<file path="config.mk">
export PLATFORM = asap7
export DESIGN_NAME = sram_access_arbiter
export DESIGN_NICKNAME = d
export VERILOG_FILES = /design/src/rtl/sram_arb_pkg.sv /design/src/rtl/sram_wr_fifo.sv /design/src/rtl/sram_access_arbiter.sv
export SDC_FILE = /design/constraint.sdc
export NUM_CORES = 1
export LEC_CHECK = 0
export ABC_AREA = 1
export BUFFER_PORTS_ARGS = -buffer_cell BUFx2_ASAP7_75t_R
export CORE_ASPECT_RATIO = 1.1
export CORE_MARGIN = 1
export CORE_UTILIZATION = 65
export CORNER = BC
export CTS_CLUSTER_SIZE = 20
export DETAILED_ROUTE_END_ITERATION = 10
export GPL_ROUTABILITY_DRIVEN = 0
export PLACE_DENSITY = 0.85
export SKIP_CTS_REPAIR_TIMING = 1
export SYNTH_ARGS = -nofsm -noshare
export SYNTH_HDL_FRONTEND = slang
export SYNTH_SLANG_ARGS = --single-unit
</file>
<file path="constraint.sdc">
# times in ps, capacitances in fF
create_clock -name clk_in -period 650 [get_ports clk_in]
set_input_delay 195 -clock clk_in [delete_from_list [all_inputs] [get_ports clk_in]]
set_output_delay 195 -clock clk_in [all_outputs]
set_load 1 [all_outputs]
</file>
<file path="src/rtl/sram_arb_pkg.sv">
// Shared types and constants for the SRAM access arbiter: FSM encoding,
// default geometry and the active-low strobe levels.
package sram_arb_pkg;

    localparam int DEF_ADDR_W      = 18;
    localparam int DEF_DATA_W      = 8;
    localparam int DEF_WBUF_DEPTH  = 4;
    localparam int DEF_FRAME_WORDS = 262144;
    localparam int DEF_MAX_RD_WIN  = 8;

    // SRAM control pins are active low.
    localparam logic STROBE_ON  = 1'b0;
    localparam logic STROBE_OFF = 1'b1;

    typedef enum logic [2:0] {
        ST_IDLE     = 3'd0,
        ST_RD_ADDR  = 3'd1,
        ST_RD_CAP   = 3'd2,
        ST_WR_ADDR  = 3'd3,
        ST_WR_PULSE = 3'd4,
        ST_WR_HOLD  = 3'd5
    } arb_state_t;

endpackage

</file>
<file path="src/rtl/sram_wr_fifo.sv">
// Small synchronous FIFO holding pending {addr,data} SRAM writes.
// The head entry is visible combinationally so the arbiter can latch it at grant.
module sram_wr_fifo #(
    parameter int WIDTH = 26,
    parameter int DEPTH = 4
) (
    input  logic                     clk_in,
    input  logic                     reset,
    input  logic                     push,
    input  logic [WIDTH-1:0]         push_data,
    input  logic                     pop,
    output logic [WIDTH-1:0]         head,
    output logic                     full,
    output logic                     empty,
    output logic [$clog2(DEPTH):0]   count
);

    localparam int PTR_W = $clog2(DEPTH);
    localparam logic [PTR_W:0] FULL_COUNT = (PTR_W+1)'(DEPTH);

    logic [WIDTH-1:0] mem [DEPTH];
    logic [PTR_W-1:0] wr_ptr;
    logic [PTR_W-1:0] rd_ptr;
    logic             do_push;
    logic             do_pop;

    assign do_pop  = pop && !empty;
    assign do_push = push && (!full || do_pop);

    always_ff @(posedge clk_in) begin
        if (reset) begin
            wr_ptr <= '0;
            rd_ptr <= '0;
            count  <= '0;
        end else begin
            if (do_push) wr_ptr <= wr_ptr + 1'b1;
            if (do_pop)  rd_ptr <= rd_ptr + 1'b1;
            if (do_push && !do_pop)      count <= count + 1'b1;
            else if (do_pop && !do_push) count <= count - 1'b1;
        end
    end

    // NOTE: the storage array has no reset; only pointers and count are reset,
    // and an entry is never read before it has been written.
    always_ff @(posedge clk_in) begin
        if (do_push) mem[wr_ptr] <= push_data;
    end

    assign head  = mem[rd_ptr];
    assign full  = (count == FULL_COUNT);
    assign empty = (count == '0);

endmodule

</file>
<file path="src/rtl/sram_access_arbiter.sv">
// Shares one async SRAM between the capture writer and the display reader,
// sequencing every SRAM cycle; reads have priority with a write anti-starvation guard.
module sram_access_arbiter
    import sram_arb_pkg::*;
#(
    parameter int ADDR_W      = DEF_ADDR_W,
    parameter int DATA_W      = DEF_DATA_W,
    parameter int WBUF_DEPTH  = DEF_WBUF_DEPTH,
    parameter int FRAME_WORDS = DEF_FRAME_WORDS,
    parameter int MAX_RD_WIN  = DEF_MAX_RD_WIN
) (
    input  logic              clk_in,
    input  logic              reset,
    input  logic              en,
    input  logic              wr_valid,
    input  logic              wr_sof,
    input  logic [DATA_W-1:0] wr_data,
    output logic              wr_ready,
    output logic              wr_overflow,
    input  logic              rd_req,
    input  logic [ADDR_W-1:0] rd_addr,
    output logic              rd_ack,
    output logic              rd_valid,
    output logic [DATA_W-1:0] rd_data,
    output logic [ADDR_W-1:0] sram_addr,
    output logic [DATA_W-1:0] sram_dq_out,
    output logic              sram_dq_oe,
    input  logic [DATA_W-1:0] sram_dq_in,
    output logic              sram_cs_n,
    output logic              sram_we_n,
    output logic              sram_oe_n
);

    localparam int ENTRY_W = ADDR_W + DATA_W;
    localparam int CNT_W   = $clog2(WBUF_DEPTH) + 1;
    localparam int WIN_W   = $clog2(MAX_RD_WIN + 1);

    localparam logic [ADDR_W-1:0] LAST_ADDR = ADDR_W'(FRAME_WORDS - 1);
    localparam logic [CNT_W-1:0]  FULL_CNT  = CNT_W'(WBUF_DEPTH);
    localparam logic [WIN_W-1:0]  WIN_LIMIT = WIN_W'(MAX_RD_WIN);

    arb_state_t        state;
    logic [ADDR_W-1:0] next_addr;
    logic [ADDR_W-1:0] push_addr;
    logic              push;
    logic [ENTRY_W-1:0] head;
    logic [ADDR_W-1:0] head_addr;
    logic [DATA_W-1:0] head_data;
    logic              wbuf_full;
    logic              wbuf_empty;
    logic [CNT_W-1:0]  wbuf_count;
    logic [WIN_W-1:0]  rd_win;
    logic              guard_hit;
    logic              grant_rd;
    logic              grant_wr;

    assign wr_ready  = (wbuf_count != FULL_CNT);
    assign push      = wr_valid && wr_ready;
    assign push_addr = wr_sof ? '0 : next_addr;
    assign head_addr = head[ENTRY_W-1:DATA_W];
    assign head_data = head[DATA_W-1:0];
    assign guard_hit = wbuf_full && (rd_win >= WIN_LIMIT);

    sram_wr_fifo #(
        .WIDTH (ENTRY_W),
        .DEPTH (WBUF_DEPTH)
    ) u_wr_fifo (
        .clk_in    (clk_in),
        .reset     (reset),
        .push      (push),
        .push_data ({push_addr, wr_data}),
        .pop       (grant_wr),
        .head      (head),
        .full      (wbuf_full),
        .empty     (wbuf_empty),
        .count     (wbuf_count)
    );

    always_comb begin
        // NOTE: both grants get a default before any branch so no path infers a latch.
        grant_wr = 1'b0;
        grant_rd = 1'b0;
        if (state == ST_IDLE && en) begin
            if (guard_hit)        grant_wr = 1'b1;
            else if (rd_req)      grant_rd = 1'b1;
            else if (!wbuf_empty) grant_wr = 1'b1;
        end
    end

    // Capture address generator and sticky drop flag.
    always_ff @(posedge clk_in) begin
        if (reset) begin
            next_addr   <= '0;
            wr_overflow <= 1'b0;
        end else if (push) begin
            next_addr <= (push_addr == LAST_ADDR) ? '0 : push_addr + 1'b1;
            if (wr_sof) wr_overflow <= 1'b0;
        end else if (wr_valid) begin
            wr_overflow <= 1'b1;
        end
    end

    // Counts reads that jumped ahead of a full write buffer.
    always_ff @(posedge clk_in) begin
        if (reset) begin
            rd_win <= '0;
        end else if (grant_wr) begin
            rd_win <= '0;
        end else if (grant_rd && wbuf_full && rd_win != WIN_LIMIT) begin
            rd_win <= rd_win + 1'b1;
        end
    end

    // NOTE: every register here uses <= so all of them update from pre-edge values.
    always_ff @(posedge clk_in) begin
        if (reset) begin
            state       <= ST_IDLE;
            rd_ack      <= 1'b0;
            rd_valid    <= 1'b0;
            rd_data     <= '0;
            sram_addr   <= '0;
            sram_dq_out <= '0;
            sram_dq_oe  <= 1'b0;
            sram_cs_n   <= STROBE_OFF;
            sram_we_n   <= STROBE_OFF;
            sram_oe_n   <= STROBE_OFF;
        end else begin
            rd_ack   <= 1'b0;
            rd_valid <= 1'b0;
            case (state)
                ST_IDLE: begin
                    if (grant_wr) begin
                        state       <= ST_WR_ADDR;
                        sram_addr   <= head_addr;
                        sram_dq_out <= head_data;
                        sram_dq_oe  <= 1'b1;
                        sram_cs_n   <= STROBE_ON;
                    end else if (grant_rd) begin
                        state     <= ST_RD_ADDR;
                        sram_addr <= rd_addr;
                        sram_oe_n <= STROBE_ON;
                        sram_cs_n <= STROBE_ON;
                        rd_ack    <= 1'b1;
                    end
                end
                ST_RD_ADDR: begin
                    state <= ST_RD_CAP;
                end
                ST_RD_CAP: begin
                    state     <= ST_IDLE;
                    rd_data   <= sram_dq_in;
                    rd_valid  <= 1'b1;
                    sram_oe_n <= STROBE_OFF;
                    sram_cs_n <= STROBE_OFF;
                end
                ST_WR_ADDR: begin
                    state     <= ST_WR_PULSE;
                    sram_we_n <= STROBE_ON;
                end
                ST_WR_PULSE: begin
                    state     <= ST_WR_HOLD;
                    sram_we_n <= STROBE_OFF;
                end
                ST_WR_HOLD: begin
                    state      <= ST_IDLE;
                    sram_dq_oe <= 1'b0;
                    sram_cs_n  <= STROBE_OFF;
                end
                default: begin
                    state      <= ST_IDLE;
                    sram_dq_oe <= 1'b0;
                    sram_cs_n  <= STROBE_OFF;
                    sram_we_n  <= STROBE_OFF;
                    sram_oe_n  <= STROBE_OFF;
                end
            endcase
        end
    end

endmodule

</file>
; ---- Yosys cells after proc, flatten, opt, wreduce, memory -nomap -nowiden
; Memory sizes are Yosys's and may differ from the RTL's. A register that Yosys moved wholly into a read port is not among the register bits.
; Cells that the tools add are included.
[totals]
reg_bits = 73
ramBits = 104
output_inout_bits = 42
n_memories = 1
[classes]
n_addsub = 6
magnitude_cmp = 1
eq_ne = 14
n_mux = 33
bitwise_logic = 4
n_reduce_logical = 31
[mem_list]
columns = memory, depth, word_bits, read_ports, rd_clocked_by_memory_dff, wr, line_no
row1 = u_wr_fifo.mem, 4, 26, 1, 1, 1, sram_wr_fifo.sv:21  ; logic [WIDTH-1:0] mem [DEPTH];
[ops]
columns = cell, n
row1 = $mux 18, 4
row2 = $add 18x1->18 const B, 1
row3 = $eq 18x18->1 const B, 1
row4 = $mux 1, 18
row5 = $mux 3, 4
row6 = $pmux 3 s4, 1
row7 = $reduce_or 4->1, 3
row8 = $reduce_and 2->1, 5
row9 = $eq 3x3->1 const B, 3
row10 = $logic_and 1x1->1, 9
row11 = $pmux 1 s2, 4
row12 = $eq 3x2->1 const B, 2
row13 = $logic_not 3->1, 2
row14 = $ne 2x2->1 const B, 3
row15 = $reduce_bool 2->1, 3
row16 = $reduce_or 3->1, 2
row17 = $add 2x1->2 const B, 2
row18 = $add 4x1->4 const B, 1
row19 = $ge 4x4->1 const B, 1
row20 = $logic_not 1->1, 4
row21 = $mux 2, 2
row22 = $ne 4x4->1 const B, 1
row23 = $not 1->1, 4
row24 = $add 3x1->3 const B, 1
row25 = 8 further kinds, 8

; ---- Logic depth before layout (Yosys ltp)
; Gate-level depths: netlist (run 1).
[depth]
word_depth = 12
ltp_mapped = 10

; ---- By module
; A second synthesis (run 1) with hierarchy kept.
[unflattened]
hier_cells = 1011
area_unflattened_um2 = 128.625
[by_module_without_submodules]
columns = module, instances, cells_per_inst, area_per_inst_um2, seq_area_each_um2
row1 = sram_wr_fifo, 1, 539, 72.040, 32.951
row2 = sram_access_arbiter, 1, 472, 56.585, 19.246

; ---- Worst setup path after synthesis (run 1)
; OpenSTA, ideal clock, no wires.
[synth_timing]
kind = input to register
from = input wr_sof
to = register next_addr[14]
setup_time_ps = 11.7
t_arrival_ps = 338.6
required_time_ps = 638.3
setup_slack_ps = 299.7
cell_stages = 9
n_path_buf = 2
path_cell_list = BUFx3 -> BUFx6f -> NOR2x2 -> NAND2x1 -> NOR3x1 -> NAND3x1 -> NOR2x1 -> XOR2x2 -> NOR2x1
[synth_between]
elab_chain_len = 3
elab_cells_between_ends = 4
cone_classes = add/sub (1) / eq/ne (1) / mux (2)
[synth_rtl]
columns = element, line_no
row1 = start: declaration, sram_access_arbiter.sv:16  ; input logic wr_sof,
row2 = $mux 18 (*), sram_access_arbiter.sv:59  ; assign push_addr = wr_sof ? '0 : next_addr;
row3 = $add 18x1->18 or $eq 18x18->1 (tied branches), sram_access_arbiter.sv:96  ; next_addr <= (push_addr == LAST_ADDR) ? '0 : push_addr + 1'b1;
row4 = $mux 18 (*), sram_access_arbiter.sv:96
row5 = end signal: assignment, sram_access_arbiter.sv:96
row6 = end: declaration, sram_access_arbiter.sv:43  ; logic [ADDR_W-1:0] next_addr;
; Every way passes the cells marked *; elsewhere a longest branch is shown, timed or not.
; A chain may end at the register's enable or synchronous reset.

; ---- Final worst setup path (run 1)
[layout_timing]
from = input wr_valid
to = memory u_wr_fifo.mem[2][14]
[layout_between]
elab_chain_len = 4
[layout_rtl]
columns = element, line_no
row1 = start: declaration, sram_access_arbiter.sv:15  ; input logic wr_valid,
row2 = $logic_and 1x1->1, sram_access_arbiter.sv:58  ; assign push = wr_valid && wr_ready;
row3 = $logic_and 1x1->1, sram_wr_fifo.sv:28  ; assign do_push = push && (!full || do_pop);
row4 = $mux 1, sram_wr_fifo.sv:46  ; if (do_push) mem[wr_ptr] <= push_data;
row5 = $mux 1 (implied by the code), sram_wr_fifo.sv:46
row6 = end: declaration, sram_wr_fifo.sv:21
; No other way between the ends.

==> results of run 1 <==
logic make-up (layout without fill, tap and decap cells):
| kind of cell | after synthesis | in the layout | share of synthesized area [%] |
|---|---|---|---|
| simple gates | 315 | 315 | 24.01 |
| compound gates | 322 | 322 | 25.03 |
| buf+inv | 164 | 220 | 7.901 |
| xor+xnor | 7 | 7 | 0.9066 |
| flops | 179 | 179 | 42.15 |
worst max-delay path, delay by kind of cell:
family	cells	cell delay [ps]
AND/OR/NAND/NOR	2	99
buffers and inverters	2	63
AO/OA/AOI/OAI	2	60
layout by cell type, fill, tap and decap left out, types with 2 or more instances in the layout:
cell      count
AO32x1        8
NAND2x2       7
AOI21x1      35
BUFx3         8
NOR2x2        3
OR4x1        10
INVx3         2
INVx2         5
INVx6         2
NAND3x1       8
OA21x2       33
INVx5         2
BUFx2        82
BUFx12        2
OAI21x1      19
NOR3x1        9
XOR2x2        7
BUFx24        3
AND2x2       15
DFFHQNx1    179
AND3x1       41
OA211x2      10
NAND2x1      67
OR2x2         2
AND4x1        3
BUFx10       16
INVx1        94
AO21x1      213
NOR2x1      146
registers in the layout (all words and copies together) (netlist names), 3 cells and up, named ones only:
register,flops
u_wr_fifo.mem,104
next_addr,18
sram_addr,18
rd_data,8
sram_dq_out,8
rd_win,4
state,3
u_wr_fifo.count,3
layer usage:
metal	vias to the layer above	wire length (um)	GRT usage [%]
M1	3337	-	-
M2	4423	887	26.73
M3	421	1065	22.13
M4	63	210	2.737
M5	0	55	2.943
M6	0	0	0
M7	-	0	0
per-stage QoR:
stage	util (%)	power (mW)
after global placement	68.24	0.8595
after global routing	71.66	1.293
after CTS	71.66	1.265
after floorplan	-	0.8300
after detailed placement	68.24	0.8625
final	71.66	1.264
report_power, final:
part           switching [mW]  internal, mW
Sequential             0.0564         0.543
Combinational           0.122         0.129
Clock                   0.171         0.243
Total                   0.349         0.915
cell type report:
| cell class | instances | area, um^2 | area share, % |
|---|---|---|---|
| Clock inverter | 8 | 1.079 | 0.8018 |
| Inverter | 99 | 4.403 | 3.272 |
| Tap cell | 106 | 3.091 | 2.297 |
| Clock buffer | 24 | 5.336 | 3.966 |
| Timing Repair Buffer | 89 | 6.605 | 4.908 |
| Multi-Input combinational cell | 644 | 61.85 | 45.96 |
| Sequential cell | 179 | 52.20 | 38.79 |
worst min path at each step:
stage / start / endpoint / slack, ps / cells after the start
2_1_floorplan: sram_cs_n / sram_cs_n / 34 / 1
3_3_place_gp: sram_cs_n / sram_cs_n / 35 / 1
3_5_place_dp: sram_cs_n / sram_cs_n / 36 / 1
4_1_cts: sram_cs_n / sram_cs_n / 36 / 1
5_1_grt: u_wr_fifo.mem[0][17] / u_wr_fifo.mem[0][17] / 37 / 1
6_report: u_wr_fifo.mem[0][24] / u_wr_fifo.mem[0][24] / 36 / 1
==> qor.txt, run 1 <==
Synth Register Bits -> 179
Worst slew margin -> 27.55%
Post-Syn Instances -> 987
Max IR drop VDD -> 2.667 mV
Overflow after GRT -> 0
Nets -> 1070
Worst r2r path cells -> 8
Final hold vios -> 0
Count leader, synth -> AO21x1
Period utilisation layout -> 59.86%
Layout cell share with drive strength beyond 1 -> 19.75%
Post-Layout Cell Count -> 1149
RSZ-0062 raised after global routing -> no
Flop-to-flop setup slack -> 304 ps
Layout area overhead -> 8.666%
Clock Latency Late Sink -> 64 ps
Fillcell total -> 942
Synth async-reset ratio -> 0%
Design Area, Final -> 134.6 um^2
Post-synthesis sequential area ratio -> 42.15%
Final Hold Slack -> 36.14 ps
Yosys cell types -> 33
Die area -> 249.8 um^2
Endpoint type of the worst setup path -> register
Dominant synthesized flop cell -> DFFHQNx1
Reg2reg end -> sram_addr[7]
Number of global-route vias before repair -> 7621
Num rows -> 53
Ports -> 82
Clock sinks -> 179
CP max FO -> 26
Core Region -> 187.8 um^2
Area after DPL -> 128.1 um^2
Slowest-stage cell, CP -> AND3x1
CP startpoint kind -> input pin
Critical Path End -> u_wr_fifo.mem[2][14]
Global-route wire length before repair -> 3635 um
DRC -> 0
# setup viols final -> 0
IO Port Bufs -> 81
Crit path time final -> 389.1 ps
Vias per cell -> 7.175
CTS clk-pin slew, worst paths -> 14 ps
Final worst slack -> 260.9 ps
GRT Total Usage -> 11.17%
Initial Util -> 65.94%
Worst path cell trace -> BUFx2, OA21x2, AND3x1, BUFx3, NOR2x1, AO21x1
Number of DRC markers in iteration 0 -> 271
Die Span Y -> 16.48 um
Data arrival, critical path -> 444 ps
Max Cap Viol -> 0
Placed cell count -> 1117
Top cell type's share of synthesized area -> 42.15%
Die width -> 15.16 um
Area leader, netlist -> DFFHQNx1
Worst clock skew -> 4.716 ps
Maximum clock path buffer count -> 2
Total Neg Setup Slack -> 0 ps
TritonCTS clock tree -> built
Pre-antenna DRT Iters -> 4
Slew Limit Fails -> 0
Setup CP Type -> in -> reg
Post-synth net total -> 1027
Cell Area, Synth -> 123.8 um^2
Leak -> 82.18 nW
Fmax achieved -> 2570 MHz
Hpwl dp -> 1464 um
Least-Margin Pin Slew -> 231.8 ps
H-tree depth -> 4
DR WL/cell -> 1.931 um
Clock Tree Root -> BUFx4
Ys Warns -> 1
Clock buffer count from CTS -> 17
Maximum number of pins on one net before global-route repair -> 54
# diodes -> 0
Post-route ant nets -> 0
Worst setup startpoint -> wr_valid
Pre-CTS WS -> 209.4 ps
Worst path max stage delay -> 84 ps
Power Density -> 9394 nW/um^2
Synth Area per Inst -> 0.1255 um^2
Critical Path RT -> 705 ps
DR vias -> 8244
Status -> finished, final reports clean
Routed Wire Length -> 2219 um
Top post-synthesis cells by count -> 213 x AO21x1, 179 x DFFHQNx1, 146 x NOR2x1, 94 x INVx1, 67 x NAND2x1
Worst min-delay path class -> reg -> reg
Area contributors post-synth -> DFFHQNx1 42%, AO21x1 15%, NOR2x1 10%, NAND2x1 4.7%, INVx1 3.3%
Power figures use the tool's default switching activity.
==> run 2, diff against run 1 <==
--- a/config.mk
+++ b/config.mk
@@ -9,12 +9,12 @@
 export BUFFER_PORTS_ARGS = -buffer_cell BUFx2_ASAP7_75t_R
 export CORE_ASPECT_RATIO = 1.1
 export CORE_MARGIN = 1
-export CORE_UTILIZATION = 65
+export CORE_UTILIZATION = 60
 export CORNER = BC
 export CTS_CLUSTER_SIZE = 20
 export DETAILED_ROUTE_END_ITERATION = 10
 export GPL_ROUTABILITY_DRIVEN = 0
-export PLACE_DENSITY = 0.85
+export PLACE_DENSITY = 0.8
 export SKIP_CTS_REPAIR_TIMING = 1
 export SYNTH_ARGS = -nofsm -noshare
 export SYNTH_HDL_FRONTEND = slang
==> constraint.sdc (replaced) <==
# times in ps, capacitances in fF
create_clock -name clk_in -period 400 [get_ports clk_in]
set_input_delay 120 -clock clk_in [delete_from_list [all_inputs] [get_ports clk_in]]
set_output_delay 120 -clock clk_in [all_outputs]
set_load 1 [all_outputs]
==> qor.txt, run 2 (synthesis gave the netlist of run 1 again) <==
Clock Tree Root -> BUFx4
Initial Util -> 61.03%
Ports -> 82
Power Density -> 15220 nW/um^2
Die width -> 15.70 um
Number of global-route vias before repair -> 7628
DR WL/cell -> 1.913 um
Die area -> 267.9 um^2
Number of flip-flops in the largest register -> 104
Total Neg Setup Slack -> 0 ps
Overflow after GRT -> 0
Largest registers -> u_wr_fifo.mem x104, next_addr x18, sram_addr x18
Reg-to-Reg Start -> state[1]
CP max FO -> 5
Status -> finished, final reports clean
Worst slew margin -> 36.19%
Pre-antenna DRT Iters -> 4
# setup viols final -> 0
Reg2reg end -> sram_addr[12]
Worst clock skew -> 4.223 ps
Max IR drop VDD -> 5.171 mV
Leading cell type in the layout, fill and taps excluded -> AO21x1
Post-Route Utilization -> 66.60%
# diodes -> 0
Tot Pwr -> 2.057 mW
Clock buffer count from CTS -> 17
CTS clk-pin slew, worst paths -> 13 ps
Worst-case hold path end point -> sram_cs_n
Core Region -> 202.9 um^2
DR vias -> 8199
Die Span Y -> 17.07 um
IO Port Bufs -> 81
Flop-to-flop setup slack -> 127 ps
Vias per cell -> 7.093
Commonest cells after routing, fill and taps aside -> 213 x AO21x1, 179 x DFFHQNx1, 146 x NOR2x1
Clock Latency Late Sink -> 64 ps
Fillcell total -> 1081
Post-route ant nets -> 0
Worst path cell trace -> AND2x2, NAND2x2, BUFx2
Max Cap Viol -> 0
DRC -> 0
GRT Total Usage -> 10.34%
Final hold vios -> 0
RSZ-0062 raised after global routing -> no
Fmax achieved -> 3307 MHz
Hold Crit Depth -> 1
Number of DRC markers in iteration 0 -> 249
TritonCTS clock tree -> built
Layout area overhead -> 9.125%
Slowest-stage cell, CP -> DFFHQNx1
Crit path time final -> 302.4 ps
Nets -> 1074
Layout cell share with drive strength beyond 1 -> 19.98%
Slew Limit Fails -> 0
Critical Path RT -> 280 ps
CP startpoint kind -> register
Final Hold Slack -> 35.59 ps
H-tree depth -> 4
Least-Margin Pin Slew -> 204.2 ps
Hpwl dp -> 1462 um
Global-route wire length before repair -> 3601 um
Setup CP Type -> reg -> out
Worst path max stage delay -> 53 ps
Leak -> 83.05 nW
Maximum clock path buffer count -> 2
Worst Min Path Start -> sram_cs_n
Most flops, register -> u_wr_fifo.mem
Clock sinks -> 179
Num rows -> 55
Period utilisation layout -> 75.60%
Endpoint type of the worst setup path -> primary output
Routed Wire Length -> 2211 um
Data arrival, critical path -> 182 ps
Worst min-delay path class -> reg -> reg
Maximum number of pins on one net before global-route repair -> 53
Worst r2r path cells -> 8
-- run 2: changes by cell type in the layout (fill, tap and decap cells not counted), sizes merged --
cell	previous run	this run
BUF	113	118
CKINVDC	1	0
INV	106	105
-- run 2: final cells by class --
| cell class | count | area, um^2 | share of cell area [%] |
|---|---|---|---|
| Timing Repair Buffer | 93 | 7.246 | 5.363 |
| Clock buffer | 25 | 5.657 | 4.186 |
| Multi-Input combinational cell | 644 | 61.85 | 45.77 |
| Clock inverter | 6 | 0.5686 | 0.4208 |
| Sequential cell | 179 | 52.20 | 38.63 |
| Tap cell | 110 | 3.208 | 2.374 |
| Inverter | 99 | 4.403 | 3.259 |
-- run 2: how the worst max path moves through the flow --
stage                             from                    to  slack (ps)  depth (start not counted)
floorplan                       wr_sof         next_addr[14]         125                          9
global route        u_wr_fifo.count[0]              wr_ready          92                          3
detailed placement              wr_sof         next_addr[10]          82                          7
CTS                 u_wr_fifo.count[0]              wr_ready          98                          3
global placement              wr_valid  u_wr_fifo.mem[1][16]          84                          7
finish              u_wr_fifo.count[0]              wr_ready          98                          3
-- run 2: metrics by stage --
step / cell area (um^2) / setup WS (ps) / instances
3_5_place_dp: 128.9 / 82.37 / 1125
6_report: 135.1 / 97.60 / 1156
3_3_place_gp: 128.9 / 83.58 / 1125
2_1_floorplan: 123.8 / 124.7 / 987
4_1_cts: 135.1 / 97.74 / 1156
5_1_grt: 135.1 / 91.59 / 1156
-- run 2: metal layers --
| layer | up-vias | global-route usage [%] | wire, um |
|---|---|---|---|
| M1 | 3344 | - | - |
| M2 | 4388 | 25.31 | 924 |
| M3 | 406 | 19.60 | 1029 |
| M4 | 61 | 2.869 | 207 |
| M5 | 0 | 2.864 | 50 |
| M6 | 0 | 0 | 0 |
| M7 | - | 0 | 0 |
-- run 2: critical path: cells and delay by family, from the launching register on --
kind	cells	cell delay (ps)
buffers and inverters	1	18
AND/OR/NAND/NOR	2	47
flip-flops	1	53
-- run 2: power breakdown --
group	internal, mW	switching, mW
Clock	0.411	0.265
Combinational	0.210	0.197
Sequential	0.883	0.0907
==> run 3, diff against run 2 <==
--- a/config.mk
+++ b/config.mk
@@ -5,7 +5,7 @@
 export SDC_FILE = /design/constraint.sdc
 export NUM_CORES = 1
 export LEC_CHECK = 0
-export ABC_AREA = 1
+export ABC_AREA = 0
 export BUFFER_PORTS_ARGS = -buffer_cell BUFx2_ASAP7_75t_R
 export CORE_ASPECT_RATIO = 1.1
 export CORE_MARGIN = 1
==> constraint.sdc (replaced) <==
# times in ps, capacitances in fF
create_clock -name clk_in -period 320 [get_ports clk_in]
set_input_delay 96 -clock clk_in [delete_from_list [all_inputs] [get_ports clk_in]]
set_output_delay 96 -clock clk_in [all_outputs]
set_load 1 [all_outputs]
==> qor.txt, run 3 <==
Cell mode on critical path -> INVx1
Ports -> 82
Most flops, register -> u_wr_fifo.mem
Slew Limit Fails -> 0
Top cell type's share of synthesized area -> 43.57%
TritonCTS clock tree -> built
Die area -> 260.2 um^2
Overflow after GRT -> 0
Maximum number of pins on one net before global-route repair -> 53
Crit path time final -> 286.6 ps
Leading cell type in the layout, fill and taps excluded -> DFFHQNx1
Area leader, netlist -> DFFHQNx1
Number of flip-flops in the largest register -> 104
Number of global-route vias before repair -> 7609
Die Span Y -> 16.82 um
Area contributors post-synth -> DFFHQNx1 44%, NOR2x1 10%, AO21x1 8.1%, OA211x2 7.2%, NAND2x1 5.2%
IO Port Bufs -> 81
CP startpoint kind -> register
Commonest cells after routing, fill and taps aside -> 178 x DFFHQNx1, 139 x NOR2x1, 119 x INVx1
Wire length on M4 -> 166 um
Total Neg Setup Slack -> 0 ps
Least-Margin Pin Slew -> 128.6 ps
Global-route wire length before repair -> 3472 um
Worst slew margin -> 59.82%
Synth async-reset ratio -> 0%
Critical Path RT -> 224 ps
Pre-antenna DRT Iters -> 4
H-tree depth -> 4
Largest registers -> u_wr_fifo.mem x104, next_addr x18, sram_addr x18
# diodes -> 0
Endpoint type of the worst setup path -> primary output
Final hold vios -> 0
Dominant synthesized flop cell -> DFFHQNx1
CTS clk-pin slew, worst paths -> 15 ps
Num rows -> 54
Fmax achieved -> 3489 MHz
Layout area overhead -> 10.77%
# setup viols final -> 0
Die width -> 15.47 um
Tot Pwr -> 2.735 mW
Synth Area per Inst -> 0.1257 um^2
Post-synth net total -> 993
DR vias -> 8133
Maximum clock path buffer count -> 2
Leak -> 83.44 nW
Hpwl dp -> 1382 um
DRT M2 WL -> 827 um
Slowest-stage cell, CP -> DFFHQNx1
Cell Area, Synth -> 119.8 um^2
Post-synthesis sequential area ratio -> 43.57%
Worst path max stage delay -> 53 ps
Clock buffer count from CTS -> 17
Setup CP Type -> reg -> out
Max Cap Viol -> 0
M3 wire len -> 1063 um
Core Region -> 196.0 um^2
Clock sinks -> 179
Nets -> 1043
Vias per cell -> 7.236
Max IR drop VDD -> 6.337 mV
RSZ-0062 raised after global routing -> no
Power Density -> 20610 nW/um^2
Status -> finished, final reports clean
Worst min-delay path class -> reg -> reg
Worst path cell trace -> INVx1, AND2x2, INVx1, BUFx2
GRT Total Usage -> 10.06%
Synth Register Bits -> 179
Initial Util -> 61.10%
Routed Wire Length -> 2113 um
Worst clock skew -> 4.932 ps
Post-route ant nets -> 0
Number of DRC markers in iteration 0 -> 152
Clock Latency Late Sink -> 64 ps
Top Layer Used -> M5
Yosys cell types -> 32
Ys Warns -> 1
CP max FO -> 7
Post-Syn Instances -> 953
Period utilisation layout -> 89.55%
Layout cell share with drive strength beyond 1 -> 26.67%
DRC -> 0
DR WL/cell -> 1.880 um
Top post-synthesis cells by count -> 179 x DFFHQNx1, 139 x NOR2x1, 119 x INVx1, 111 x AO21x1, 74 x OA211x2
Clock Tree Root -> BUFx4
Data arrival, critical path -> 191 ps
Count leader, synth -> DFFHQNx1
-- run 3: changes by cell type after synthesis, sizes merged, moves of 10 or more --
cell / previous run / this run
INV: 99 / 119
AOI21: 35 / 7
OA211: 10 / 74
OR3: 1 / 42
AND3: 43 / 16
AO32: 8 / 20
OA21: 33 / 15
OR2: 2 / 22
OAI21: 19 / 7
NOR2: 149 / 139
AO21: 213 / 111
-- run 3: critical path, delay by kind of cell (launching register included) --
kind / cells / cell delay [ps]
flops: 1 / 53
buf+inv: 3 / 49
simple gates: 1 / 24
-- run 3: path summary, 6_finish.rpt --
path | from | to | slack, ps | depth (start not counted)
worst max register to register | state[2] | register | 101 | 6
worst min-delay path | rd_win[0] | rd_win[0] | 40 | 1
worst max-delay path | u_wr_fifo.count[2] | wr_ready | 33 | 4
worst min register to register | rd_win[0] | rd_win[0] | 40 | 1
-- run 3: per-layer routing --
layer / GRT usage [%] / up-vias
M1: - / 3268
M2: 22.15 / 4411
M3: 21.47 / 394
M4: 2.234 / 60
M5: 2.864 / 0
M6: 0 / 0
M7: 0 / -
-- run 3: stage by stage --
step                      setup WS [ps]  hold slack (ps)  cells  cell area [um^2]  util [%]
after CTS                         33.07            39.04   1124             132.7     67.69
final                             33.42            39.51   1124             132.7     67.69
after global routing              24.94            40.74   1124             132.7     67.69
after global placement            39.36            38.57   1092             125.4     63.97
after detailed placement          37.34            38.34   1092             125.4     63.97
after floorplan                   66.61            36.69    953             119.8         -
-- run 3: layout make-up --
| class | instances | area, um^2 |
|---|---|---|
| fillers | 1028 | 63.35 |
| multi-input cells | 586 | 56.86 |
| flip-flops and latches | 179 | 52.21 |
| repair buffers | 100 | 7.975 |
| clock buffers | 23 | 5.380 |
| inverters | 119 | 5.205 |
| well taps | 108 | 3.149 |
| clock inverters | 9 | 1.910 |
-- run 3: power by group --
group / switching [mW] / leakage, nW / internal (mW)
combinational: 0.264 / 48.6 / 0.312
sequential: 0.127 / 28.6 / 1.16
clock: 0.361 / 6.15 / 0.509
-- run 3: logic make-up (layout without fill, tap and decap cells) --
| kind of cell | count (synthesis) | after routing | share of synthesized area (%) |
|---|---|---|---|
| AND/OR/NAND/NOR | 336 | 336 | 25.40 |
| AO/OA/AOI/OAI | 241 | 241 | 20.86 |
| flip-flops | 179 | 179 | 43.57 |
| XOR/XNOR | 9 | 9 | 1.205 |
| buffers and inverters | 188 | 251 | 8.958 |
